### config.mk
export PLATFORM = ihp-sg13g2
export DESIGN_NAME = dmem_lsu
export DESIGN_NICKNAME = d
export VERILOG_FILES = /design/src/rtl/lsu_pkg.sv /design/src/rtl/dmem_lsu_load_align.sv /design/src/rtl/dmem_lsu.sv
export SDC_FILE = /design/constraint.sdc
export NUM_CORES = 1
export LEC_CHECK = 0
export ABC_AREA = 1
export CORE_UTILIZATION = 30
export DETAILED_ROUTE_END_ITERATION = 12
export DONT_BUFFER_PORTS = 1
export PLACE_DENSITY_LB_ADDON = 0.25
export RECOVER_POWER = 100
export SYNTH_ARGS = -nofsm -noshare
export SYNTH_HDL_FRONTEND = slang
export SYNTH_SLANG_ARGS = --single-unit
### constraint.sdc
create_clock -name clk -period 1 [get_ports clk]
set_clock_uncertainty 0.15 [all_clocks]
set_input_delay 0.2 -clock clk [delete_from_list [all_inputs] [get_ports clk]]
set_output_delay 0.2 -clock clk [all_outputs]
set_load 0.01 [all_outputs]
### src/rtl/lsu_pkg.sv
`timescale 1ns/1ps
// Shared types and encodings for the data-memory load/store unit.
package lsu_pkg;

  typedef enum logic {IDLE = 1'b0, RMW = 1'b1} lsu_state_t;

  localparam logic SIZE_BYTE = 1'b0;
  localparam logic SIZE_WORD = 1'b1;

endpackage

### src/rtl/dmem_lsu_load_align.sv
`timescale 1ns/1ps
// Picks one byte of a little-endian 16-bit word and extends it to N bits.
module load_align #(
  parameter int N = 16
) (
  input  logic [N-1:0] i_word,
  input  logic         i_sel,
  input  logic         i_signed,
  output logic [N-1:0] o_data
);

  logic [7:0] w_byte;

  assign w_byte = i_sel ? i_word[15:8] : i_word[7:0];
  assign o_data = {{(N-8){i_signed & w_byte[7]}}, w_byte};

endmodule

### src/rtl/dmem_lsu.sv
`timescale 1ns/1ps
// Load/store unit: byte-addressed CPU requests onto a word-addressed dmem,
// with a two-cycle read-modify-write for byte stores.
module dmem_lsu
  import lsu_pkg::*;
#(
  parameter int N = 16
) (
  input  logic         clk,
  input  logic         rst_n,
  input  logic         req_valid,
  output logic         req_ready,
  input  logic         req_write,
  input  logic         req_size,
  input  logic         req_signed,
  input  logic [N-1:0] req_addr,
  input  logic [N-1:0] req_wdata,
  output logic         resp_valid,
  output logic [N-1:0] resp_rdata,
  output logic         resp_err,
  output logic [N-1:0] dmem_addr,
  output logic         dmem_write_enable,
  output logic [N-1:0] dmem_writedata,
  input  logic [N-1:0] dmem_readdata
);

  lsu_state_t   r_state;
  logic         r_ready;
  logic [N-1:0] r_addr;
  logic [N-1:0] r_merged;
  logic         r_resp_valid;
  logic         r_resp_err;
  logic [N-1:0] r_resp_rdata;

  logic         w_accept;
  logic         w_misalign;
  logic         w_in_rmw;
  logic [N-1:0] w_word_addr;
  logic [N-1:0] w_load;
  logic [N-1:0] w_keep;
  logic [N-1:0] w_merged;

  // Byte the load returns.
  load_align #(.N(N)) u_load (
    .i_word   (dmem_readdata),
    .i_sel    (req_addr[0]),
    .i_signed (req_signed),
    .o_data   (w_load)
  );

  // Byte a byte store must preserve (the opposite lane), zero-extended.
  load_align #(.N(N)) u_keep (
    .i_word   (dmem_readdata),
    .i_sel    (~req_addr[0]),
    .i_signed (1'b0),
    .o_data   (w_keep)
  );

  assign w_word_addr = {1'b0, req_addr[N-1:1]};
  assign w_merged    = req_addr[0] ? ({req_wdata[7:0], 8'h00} | w_keep)
                                   : ((w_keep << 8) | {8'h00, req_wdata[7:0]});
  assign w_in_rmw    = (r_state == RMW);
  assign w_accept    = r_ready & req_valid;
  assign w_misalign  = (req_size == SIZE_WORD) & req_addr[0];

  // r_ready is low in reset and during RMW, which also gates the write strobe.
  assign req_ready         = r_ready;
  assign dmem_addr         = w_in_rmw ? r_addr   : w_word_addr;
  assign dmem_writedata    = w_in_rmw ? r_merged : req_wdata;
  assign dmem_write_enable = w_in_rmw |
                             (r_ready & req_valid & req_write & req_size & ~req_addr[0]);

  assign resp_valid = r_resp_valid;
  assign resp_err   = r_resp_err;
  assign resp_rdata = r_resp_rdata;

  always_ff @(posedge clk or negedge rst_n) begin
    if (!rst_n) begin
      r_state      <= IDLE;
      r_ready      <= 1'b0;
      r_addr       <= '0;
      r_merged     <= '0;
      r_resp_valid <= 1'b0;
      r_resp_err   <= 1'b0;
      r_resp_rdata <= '0;
    end else begin
      r_resp_valid <= 1'b0;
      r_resp_err   <= 1'b0;
      case (r_state)
        IDLE: begin
          r_ready <= 1'b1;
          if (w_accept) begin
            if (req_size == SIZE_WORD) begin
              r_resp_valid <= 1'b1;
              r_resp_err   <= w_misalign;
              r_resp_rdata <= (w_misalign | req_write) ? '0 : dmem_readdata;
            end else if (req_write) begin
              r_merged <= w_merged;
              r_addr   <= w_word_addr;
              r_ready  <= 1'b0;
              r_state  <= RMW;
            end else begin
              r_resp_valid <= 1'b1;
              r_resp_rdata <= w_load;
            end
          end
        end
        RMW: begin
          r_state      <= IDLE;
          r_ready      <= 1'b1;
          r_resp_valid <= 1'b1;
          r_resp_rdata <= '0;
        end
        default: begin
          r_state <= IDLE;
          r_ready <= 1'b0;
        end
      endcase
    end
  end

endmodule

## Yosys cells after proc, flatten, opt, wreduce, memory -nomap -nowiden

Index checks and enable logic that the tools add are counted.

| storage, ports and cells | value |
|---|---|
| register bits after elaboration | 51 |
| logic and storage cells | 47 |
| memory bits (writable) | 0 |
| memories kept | 0 |
| output and inout port bits | 52 |
| input port bits | 54 |
| latch bits | 0 |
| ROM bits | 0 |

| operators by class | value |
|---|---|
| magnitude comparators | 0 |
| muxes and demuxes | 23 |
| equal/unequal tests | 2 |
| multiply operators | 0 |
| $add $sub $neg | 0 |
| divide/modulo/power cells | 0 |
| reduce and logical (&&, ||, !) cells | 2 |
| shifts and indexed selects | 0 |
| bitwise logic cells | 13 |

Operator list:

| operator | count |
|---|---|
| two-way mux 16 bit | 6 |
| bitwise OR 16 x 8 -> 16 bit | 2 |
| case mux 16 bit (2 select lines) | 1 |
| two-way mux 8 bit | 2 |
| two-way mux 15 bit | 1 |
| two-way mux 1 bit | 10 |
| bitwise AND 1 bit | 6 |
| case mux 1 bit (2 select lines) | 3 |
| AND reduction 4 bit | 1 |
| inequality test 3 bit, second input constant | 1 |
| NOT 1 bit | 3 |
| inequality test 2 bit, second input constant | 1 |
| bitwise OR 1 bit | 2 |
| AND reduction 2 bit | 1 |

## Depth between registers and ports, before layout

Gate-level depths: netlist of the first run.

| logic depth | value |
|---|---|
| depth in word-level cells | 6 |
| mapped depth | 8 |

## Hierarchy

Synthesis of the first run repeated with hierarchy kept, for this count alone.

| second synthesis, totals | value |
|---|---|
| cell total of the unflattened synthesis | 455 |
| area, all modules | 5,758.9 sq um |

Modules (own cells, without submodules):

| module | area each (sq um) | cells an instance | instances | sequential area each (sq um) |
|---|---|---|---|---|
| dmem_lsu | 5,178.3 | 385 | 1 | 2,498.4 |
| load_align | 290.3 | 35 | 2 | 0.0 |

## Worst setup path before layout of the first run

OpenSTA, ideal clock, no wires.

| timing path | value |
|---|---|
| path kind | register to output |
| start | register r_state |
| end | output port dmem_writedata[10] |
| buffers on the path | 2 |
| slack | 0.043 ns |
| required time | 0.650 ns |
| stages on the path, launching flop included | 5 |
| arrival time | 0.607 ns |
| path through | dfrbpq_1 > buf_2 > buf_1 > nor2_1 > a21oi_1 |

| on the way | value |
|---|---|
| word-level cells in the longest chain between the ends | 1 |

RTL lines:

| what | RTL line | text |
|---|---|---|
| from (decl) | dmem_lsu.sv:27 | `lsu_state_t r_state;` |
| from (signal assigned) | dmem_lsu.sv:79 | `r_state <= IDLE;` |
| from (signal assigned) | dmem_lsu.sv:101 | `r_state <= RMW;` |
| from (signal assigned) | dmem_lsu.sv:109 | `r_state <= IDLE;` |
| two-way mux 16 bit | dmem_lsu.sv:69 | `assign dmem_writedata = w_in_rmw ? r_merged : req_wdata;` |
| to (decl) | dmem_lsu.sv:23 | `output logic [N-1:0] dmem_writedata,` |

Every way passes these cells.

## Worst setup path in the final report of the first run

| timing path | value |
|---|---|
| start | register r_state |
| end | output port dmem_addr[13] |

| on the way | value |
|---|---|
| word-level cells in the longest chain between the ends | 1 |

RTL lines:

| what | RTL line | text |
|---|---|---|
| two-way mux 15 bit | dmem_lsu.sv:68 | `assign dmem_addr = w_in_rmw ? r_addr : w_word_addr;` |
| to (decl) | dmem_lsu.sv:21 | `output logic [N-1:0] dmem_addr,` |

Every way passes these cells.

==> results of run 1 <==
layer usage:
layer / share of wire (%) / vias up / track usage (%) / routed length (µm)
Metal5: 0 / - / 0 / 0
Metal4: 0.65 / 0 / 0 / 79
Metal3: 48 / 21 / 10.4 / 5790
Metal2: 52 / 1082 / 14.0 / 6300
Metal1: - / 1331 / - / -
synth_stat cells:
master / number / area share [%]
sg13g2_buf_2: 7 / 1.2
sg13g2_buf_4: 6 / 1.7
sg13g2_nand3_1: 8 / 1.4
sg13g2_o21ai_1: 48 / 8.4
sg13g2_nor2b_2: 1 / 0.25
sg13g2_inv_2: 2 / 0.28
sg13g2_buf_16: 1 / 0.88
sg13g2_mux2_1: 8 / 2.8
sg13g2_inv_1: 36 / 3.8
sg13g2_a21oi_1: 24 / 4.2
sg13g2_nand2_2: 13 / 2.7
sg13g2_buf_8: 2 / 0.91
sg13g2_nor3_2: 1 / 0.32
sg13g2_tielo: 1 / 0.14
sg13g2_and2_1: 1 / 0.18
sg13g2_nand2_1: 119 / 17
sg13g2_nor2_2: 1 / 0.21
sg13g2_nor2_1: 26 / 3.7
sg13g2_inv_4: 1 / 0.21
sg13g2_nor4_1: 1 / 0.21
sg13g2_nand4_1: 1 / 0.21
sg13g2_buf_1: 7 / 0.99
sg13g2_dfrbpq_1: 51 / 48
flip-flops by register name, summed over array words and instances, names as in the netlist:
name,cells
r_state,1
req_ready,1
r_merged,16
resp_valid,1
r_addr,15
resp_rdata,16
resp_err,1
per-stage QoR:
stage / hold slack [ps] / worst slack (ps) / instance area (µm²) / instances
after detailed placement: 129 / -104 / 5310 / 383
final: -89.6 / -194 / 6500 / 438
after CTS: -93.0 / -229 / 6410 / 435
after global routing: -125 / -296 / 6500 / 438
after floorplan: 118 / 43.1 / 5160 / 366
after global placement: 126 / -100 / 5310 / 383
kinds of logic (layout without fill, tap and decap cells):
logic type | after synthesis | after routing | synth area share, %
buffers and inverters | 62 | 134 | 9.99
AOI/OAI and AO/OA | 72 | 72 | 12.7
muxes | 8 | 8 | 2.81
DFF | 51 | 51 | 48.5
other | 1 | 1 | 0.141
and+or+nand+nor | 172 | 172 | 25.9
report_power, final:
group / total (mW) / internal (mW) / switching (mW)
registers: 3.28 / 3.15 / 0.131
clock network: 0.814 / 0.348 / 0.466
logic: 0.673 / 0.348 / 0.325
what timing repair did:
item,in CTS,in global routing
hold buffers,28,3
setup buffers,11,0
gates resized for setup,71,11
endpoints found under the setup margin,79,83
cloned,0,0
hold endpoints to repair,78,41
pin swaps,34,4
worst max-delay path by stage:
stage                 start                 end  slack, ps  depth (start not counted)
global route        r_state        dmem_addr[1]       -300                          5
global placement    r_state  dmem_writedata[14]       -100                          4
finish              r_state       dmem_addr[13]       -190                          4
floorplan           r_state  dmem_writedata[10]         40                          4
detailed placement  r_state  dmem_writedata[14]       -100                          4
CTS                 r_state        dmem_addr[0]       -230                          5
cell type report:
cell class / count / area (µm²)
fill: 1083 / 10300
sequential: 51 / 2500
multi-input combinational: 252 / 2290
timing repair buffer: 81 / 1320
inverter: 39 / 225
clock buffer: 9 / 131
clock inverter: 5 / 27.2
tie: 1 / 7.26
==> metrics list, run 1 <==
* H-tree levels: 3
* P_leak: 684 nW
* Cell area after technology mapping: 5160 µm²
- Final-stage net count: 489
- Leaving out fill and tap cells, the most frequent cell in the layout is sg13g2_nand2_1.
- In this run the power density over the cells is ~730 nW/µm².
* Count of unique library cells instantiated by Yosys: 23
- The max-fanout violation count was 0.
* Slew margin rel.: 91.8%
- The number of buffers and inverters on the critical path is 2.
* Sequential-to-total area share from yosys stat: approximately 48%
- Final setup violating endpoints: 79
* Cells along the critical path: buf_8 -> buf_2 -> nand2_1 -> o21ai_1
- Hold Slack: -89.6 ps
* Floorplan core area: 16800 µm²
- Worst r2r dst: resp_rdata[5]
- In the layout the commonest cells are sg13g2_nand2_1, sg13g2_dfrbpq_1, sg13g2_o21ai_1.
- Maximum buffer depth of the clock tree: 2
- In this run the horizontal extent of the chip is 166 µm.
- Type of the tightest min-delay check: primary input to asynchronous set/reset pin
- Register bit total from synthesis: slightly above 50
- The first routing iteration left 115 violations.
- The die is 166 µm tall.
- Counting every net in the synthesized netlist gives 420.
- The checks that failed: hold timing, setup timing.
* Endpoint arrival time on the critical path: 840 ps
- Utilization after layout: about two fifths
- Top Family by Delay on Critical Path: flip-flops
- R2r setup slk: -130 ps
- Clock tree synthesis inserted a total of 9 buffers.
* Final estimated routing congestion in global placement: roughly 0.56
- The first detailed-routing pass ran for 4 iterations.
* Maximum number of pins on one net before global-route repair: 52
* IR drop worst, VDD: 0.00431 V
- The final critical path takes up 119% of the cycle.
* Upper clock frequency limit: approximately 0.84 GHz
* Outcome: complete, but fails checks
* Vias per cell: 5.56
- Setup repair after global routing could not meet its margin everywhere.
- Wire length of the first global-routing pass: 18200 µm
- The initialized floorplan defines 34 standard-cell rows.
- At the worst endpoint, the required time is 650 ps.
- Starting density of the core: 30.7%
* Count of port buffers added during placement: 0
- Boundary pin count: 106
- Routed length per instance: 27.8 µm
* Total length of routed wires: 12200 µm
- TNS Setup: -8070 ps
- Number of failing hold endpoints at the final stage: 51
* Largest driver fanout on the critical path: 8
* R2r worst-path depth: 10
* Number of design rule violations left after detail routing: 0
* Number of standard cells after synthesis: 366
- In the global route stage, overall resource usage came out at 6.00%.
- The worst setup path is of the flop to primary output kind.
- The worst setup path is launched from a flop.
- Gr ovfl total: 0
- Slowest cell on the critical path: sg13g2_dfrbpq_2
- Count of nets left with antenna violations after detail routing: 0
* Post-layout min period: between 1000 and 1500 ps
- Worst reg2reg path startpoint: req_ready
* Avg Synthesized Cell Area: about 14 µm²
- Initial antenna violation count: 0
* Number of global-route vias before repair: 2527
* Number of diodes added for antenna fixing: 0
- TritonCTS built the clock tree.
* Final Total Pwr: about 4.8 mW
- Clock transition at the registers of the reported paths: 50 ps
- Count of warnings emitted by yosys: 1
- Across all setup checks in the final design, the least slack found is -194 ps.
- Total Die Area: ~28000 µm²
- Cells with a size suffix above 1 make up 24.0% of the layout.
- Via total after detailed routing: between 2000 and 2500
- HPWL Detailed: 9040 µm
- The tree built by TritonCTS fans out to 51 sinks.
- Area added between synthesis and finish: 26.1%
- MaxCap Viol Count: 0
- Transition time of the tightest slew-check pin: 206 ps
* Clock latency at the later pin of the worst-skew pair: around 240 ps
* Largest stage delay on the critical path: approximately 240 ps
- Critical path endpoint category: primary output
- Clock tree synthesis selected as its root buffer the cell sg13g2_buf_4.
* Well-tap cell count: 0
- Pins Over Slew Limit: 0
Note: power is estimated with default switching activity, not from simulation.
==> run 2: changes to the inputs <==
--- a/config.mk
+++ b/config.mk
@@ -6,11 +6,13 @@
 export NUM_CORES = 1
 export LEC_CHECK = 0
 export ABC_AREA = 1
+export CAP_MARGIN = 40
+export CELL_PAD_IN_SITES_DETAIL_PLACEMENT = 1
+export CELL_PAD_IN_SITES_GLOBAL_PLACEMENT = 1
 export CORE_UTILIZATION = 30
 export DETAILED_ROUTE_END_ITERATION = 12
 export DONT_BUFFER_PORTS = 1
 export PLACE_DENSITY_LB_ADDON = 0.25
-export RECOVER_POWER = 100
 export SYNTH_ARGS = -nofsm -noshare
 export SYNTH_HDL_FRONTEND = slang
 export SYNTH_SLANG_ARGS = --single-unit
==> run 2 against run 1 <==
The run still ends with hold timing, setup timing unresolved. Sequential share of layout area down 0.096 points. First-iteration DRC count is 23% lower. Flip-flop and latch count is the same. Die area unchanged. Cell count is 0.46% higher. Wire length increased by 4.8%. Hold slack better by 8.6 ps. Clock power up 0.9%. Maximum frequency increased by 0.31%. Combinational power up 1%. Core utilization rose by 0.097 points. Critical path type unchanged. Critical endpoint is now dmem_addr[5]. Largest power group unchanged. Highest routed layer unchanged.
==> metrics list, run 2 (synthesis gave the netlist of run 1 again) <==
* Final estimated routing congestion in global placement: 0.532 (-4.7%)
- The share of layout cells above drive strength 1 was 19.8% (-4.2 points).
- Clock transition at the registers of the reported paths: 50 ps (about the same)
- The headroom to the max-slew limit was 91.1% (-0.71 points).
- The initial core utilization came to 30.7% (unchanged).
- Standard-cell rows: 34 (unchanged)
- The signal on the critical path passes through buf_8 -> buf_1 -> nand2_2 -> o21ai_1 -> buf_2.
- The count of port buffers added during placement is 0 (unchanged).
- The Metal4 routed wirelength was 64 µm (-19%).
- Wire length the detailed router placed on Metal2: 6710 µm (+6.6%)
* P_leak: 647 nW (-5.4%)
- The total I/O pin count was 106 (unchanged).
- In this run the critical register-to-register path is captured at r_addr[11].
- The violation count after the first detailed-route iteration was 88 (-23%).
- Upper clock frequency limit: 0.840 GHz (+0.31%)
* R2r setup slk: -120 ps (about the same)
- Critical path startpoint category: flop
- IR drop worst, VDD: 0.00552 V (+28%)
- The total number of clock tree sinks came to 51 (unchanged).
- Routed length on Metal3: 5980 µm (+3.2%)
- The number of max-cap violations was 0 (unchanged).
- Floorplan core area: 16800 µm² (unchanged)
* Number of failing hold endpoints at the final stage: 52 (+2.0%)
* Via total after detailed routing: 2497 (+2.6%)
- Largest driver fanout on the critical path: 6 (-2)
* Root buffer selected by CTS: sg13g2_buf_4
* Wire length of the first global-routing pass: 19600 µm (+8.2%)
- Count of nets left with antenna violations after detail routing: 0 (unchanged)
- TritonCTS clock tree: built
- The filler cell count in the final layout was 1207 (+11%).
- Setup repair after global routing could not meet its margin everywhere.
- Utilization after layout: 38.9% (+0.097 points)
- Pins Over Slew Limit: 0 (unchanged)
* Final-stage net count: 491 (+0.41%)
- Violated checks: hold timing, setup timing
- Total length of routed wires: 12800 µm (+4.8%)
* Area added between synthesis and finish: 26.4%
- The path class of the tightest hold or removal check is primary input to asynchronous set/reset pin.
* Worst reg2reg path startpoint: r_state
- Post-route clock period utilization: 119% (-0.37 points)
* Well-tap cell count: 0 (unchanged)
* Slowest cell on the critical path: sg13g2_dfrbpq_2
* Worst setup slack after layout: -191 ps (+3.73 ps)
- The cell area power density came to 734 nW/µm² (+0.11%).
- TNS Setup: -7890 ps (+173 ps)
- Number of max-fanout violations in the final report: 0 (unchanged)
- The run finished, with violations left.
* Critical path buffer and inverter count: 3 (+1)
- The library cells used most frequently in the layout, excluding fill and tap cells, are sg13g2_nand2_1, sg13g2_dfrbpq_1, sg13g2_o21ai_1.
* Required @ worst endpoint: 650 ps (about the same)
- The area enclosed by the die boundary was 27600 µm² (unchanged).
- The width of the die was 166 µm (unchanged).
* Routed length per instance: 29.0 µm (+4.3%)
- First-pass iteration count of the detailed router: 4 (unchanged)
- The depth of the worst register-to-register path is 8 (-2).
- Total routing usage reported by global routing: 6.35% (+0.35 points)
- The height of the die came to 166 µm (unchanged).
* Top Metal Used: Metal4
- The pre-CTS setup slack is -80.9 ps (+23.4 ps).
* Final setup violating endpoints: 78 (-1.3%)
- Broken down by cell family, the worst path's largest delay share belongs to buffers and inverters.
- The pin count of the biggest net entering global routing came to 52 (unchanged).
- The global route total overflow came to 0 (unchanged).
* Critical path endpoint category: primary output
* Largest stage delay on the critical path: 210 ps (-30 ps)
- The critical path is of the flop to primary output type.
* Number of design rule violations left after detail routing: 0 (unchanged)
- The number of antenna violations at the first check in global routing came to 0 (unchanged).
* Post-layout min period: 1190 ps (-3.73 ps)
- Transition time of the tightest slew-check pin: 224 ps (+17.7 ps)
- Vias per cell: 5.68 (+2.1%)
* Maximum buffer depth of the clock tree: 2 (unchanged)
- The clock latency reported for the late side of the worst-skew pair was 230 ps (about the same).
* Hold Slack: -81.0 ps (+8.57 ps)
- Number of clock buffers inserted by TritonCTS: 9 (unchanged)
- The detailed-placement wirelength estimate came to 9420 µm (+4.3%).
- Number of global-route vias before repair: 2718 (+7.6%)
- The number of H-tree levels was 3 (unchanged).
- The number of antenna cells inserted is 0 (unchanged).
- Endpoint arrival time on the critical path: 840 ps (about the same)
* Most frequent standard cell in the layout excluding fill and tap cells: sg13g2_nand2_1
==> run 2: final cells by class <==
class                           instances  area, µm²  area share (%)
Clock inverter                          5       27.2           0.417
Clock buffer                            9        131            2.00
Timing Repair Buffer                   83       1400            21.4
Tie cell                                1       7.26           0.111
Multi-Input combinational cell        252       2230            34.3
Sequential cell                        51       2500            38.4
Inverter                               39        223            3.42
==> run 2: power breakdown <==
group | internal [mW] | total (mW) | switching [mW]
clock network | 0.348 | 0.821 | 0.473
logic | 0.354 | 0.682 | 0.328
registers | 3.15 | 3.28 | 0.133
total | 3.85 | 4.78 | 0.934
==> run 2: worst max-delay path by stage <==
stage	from	end	slack, ps	cells past startpoint
finish	r_state	dmem_addr[5]	-190	5
global route	r_state	dmem_addr[5]	-280	5
CTS	r_state	dmem_writedata[13]	-220	4
detailed placement	r_state	dmem_writedata[13]	-80	4
global placement	r_state	dmem_writedata[13]	-70	4
floorplan	r_state	dmem_writedata[10]	40	4
==> run 2: what timing repair did <==
| action | CTS | global route |
|---|---|---|
| endpoints found under the hold margin | 78 | 38 |
| setup buffers | 7 | 3 |
| pin swaps | 16 | 5 |
| setup endpoints to repair | 75 | 81 |
| hold buffers | 28 | 5 |
| gates cloned | 0 | 0 |
| gates resized for setup | 39 | 11 |
==> run 2: per-layer routing <==
metal   GRT usage (%)  vias to the layer above
Metal1              -                     1334
Metal2           15.5                     1152
Metal3           10.5                       11
Metal4              0                        0
Metal5              0                        -
==> run 2: through the flow <==
step	total power [mW]	std cells	hold slack (ps)	cell area (µm²)
global placement	3.83	383	128	5430
CTS	4.82	432	-74.0	6350
global route	5.02	440	-94.6	6520
detailed placement	3.85	383	134	5430
finish	4.78	440	-81.0	6520
floorplan	3.67	366	118	5160
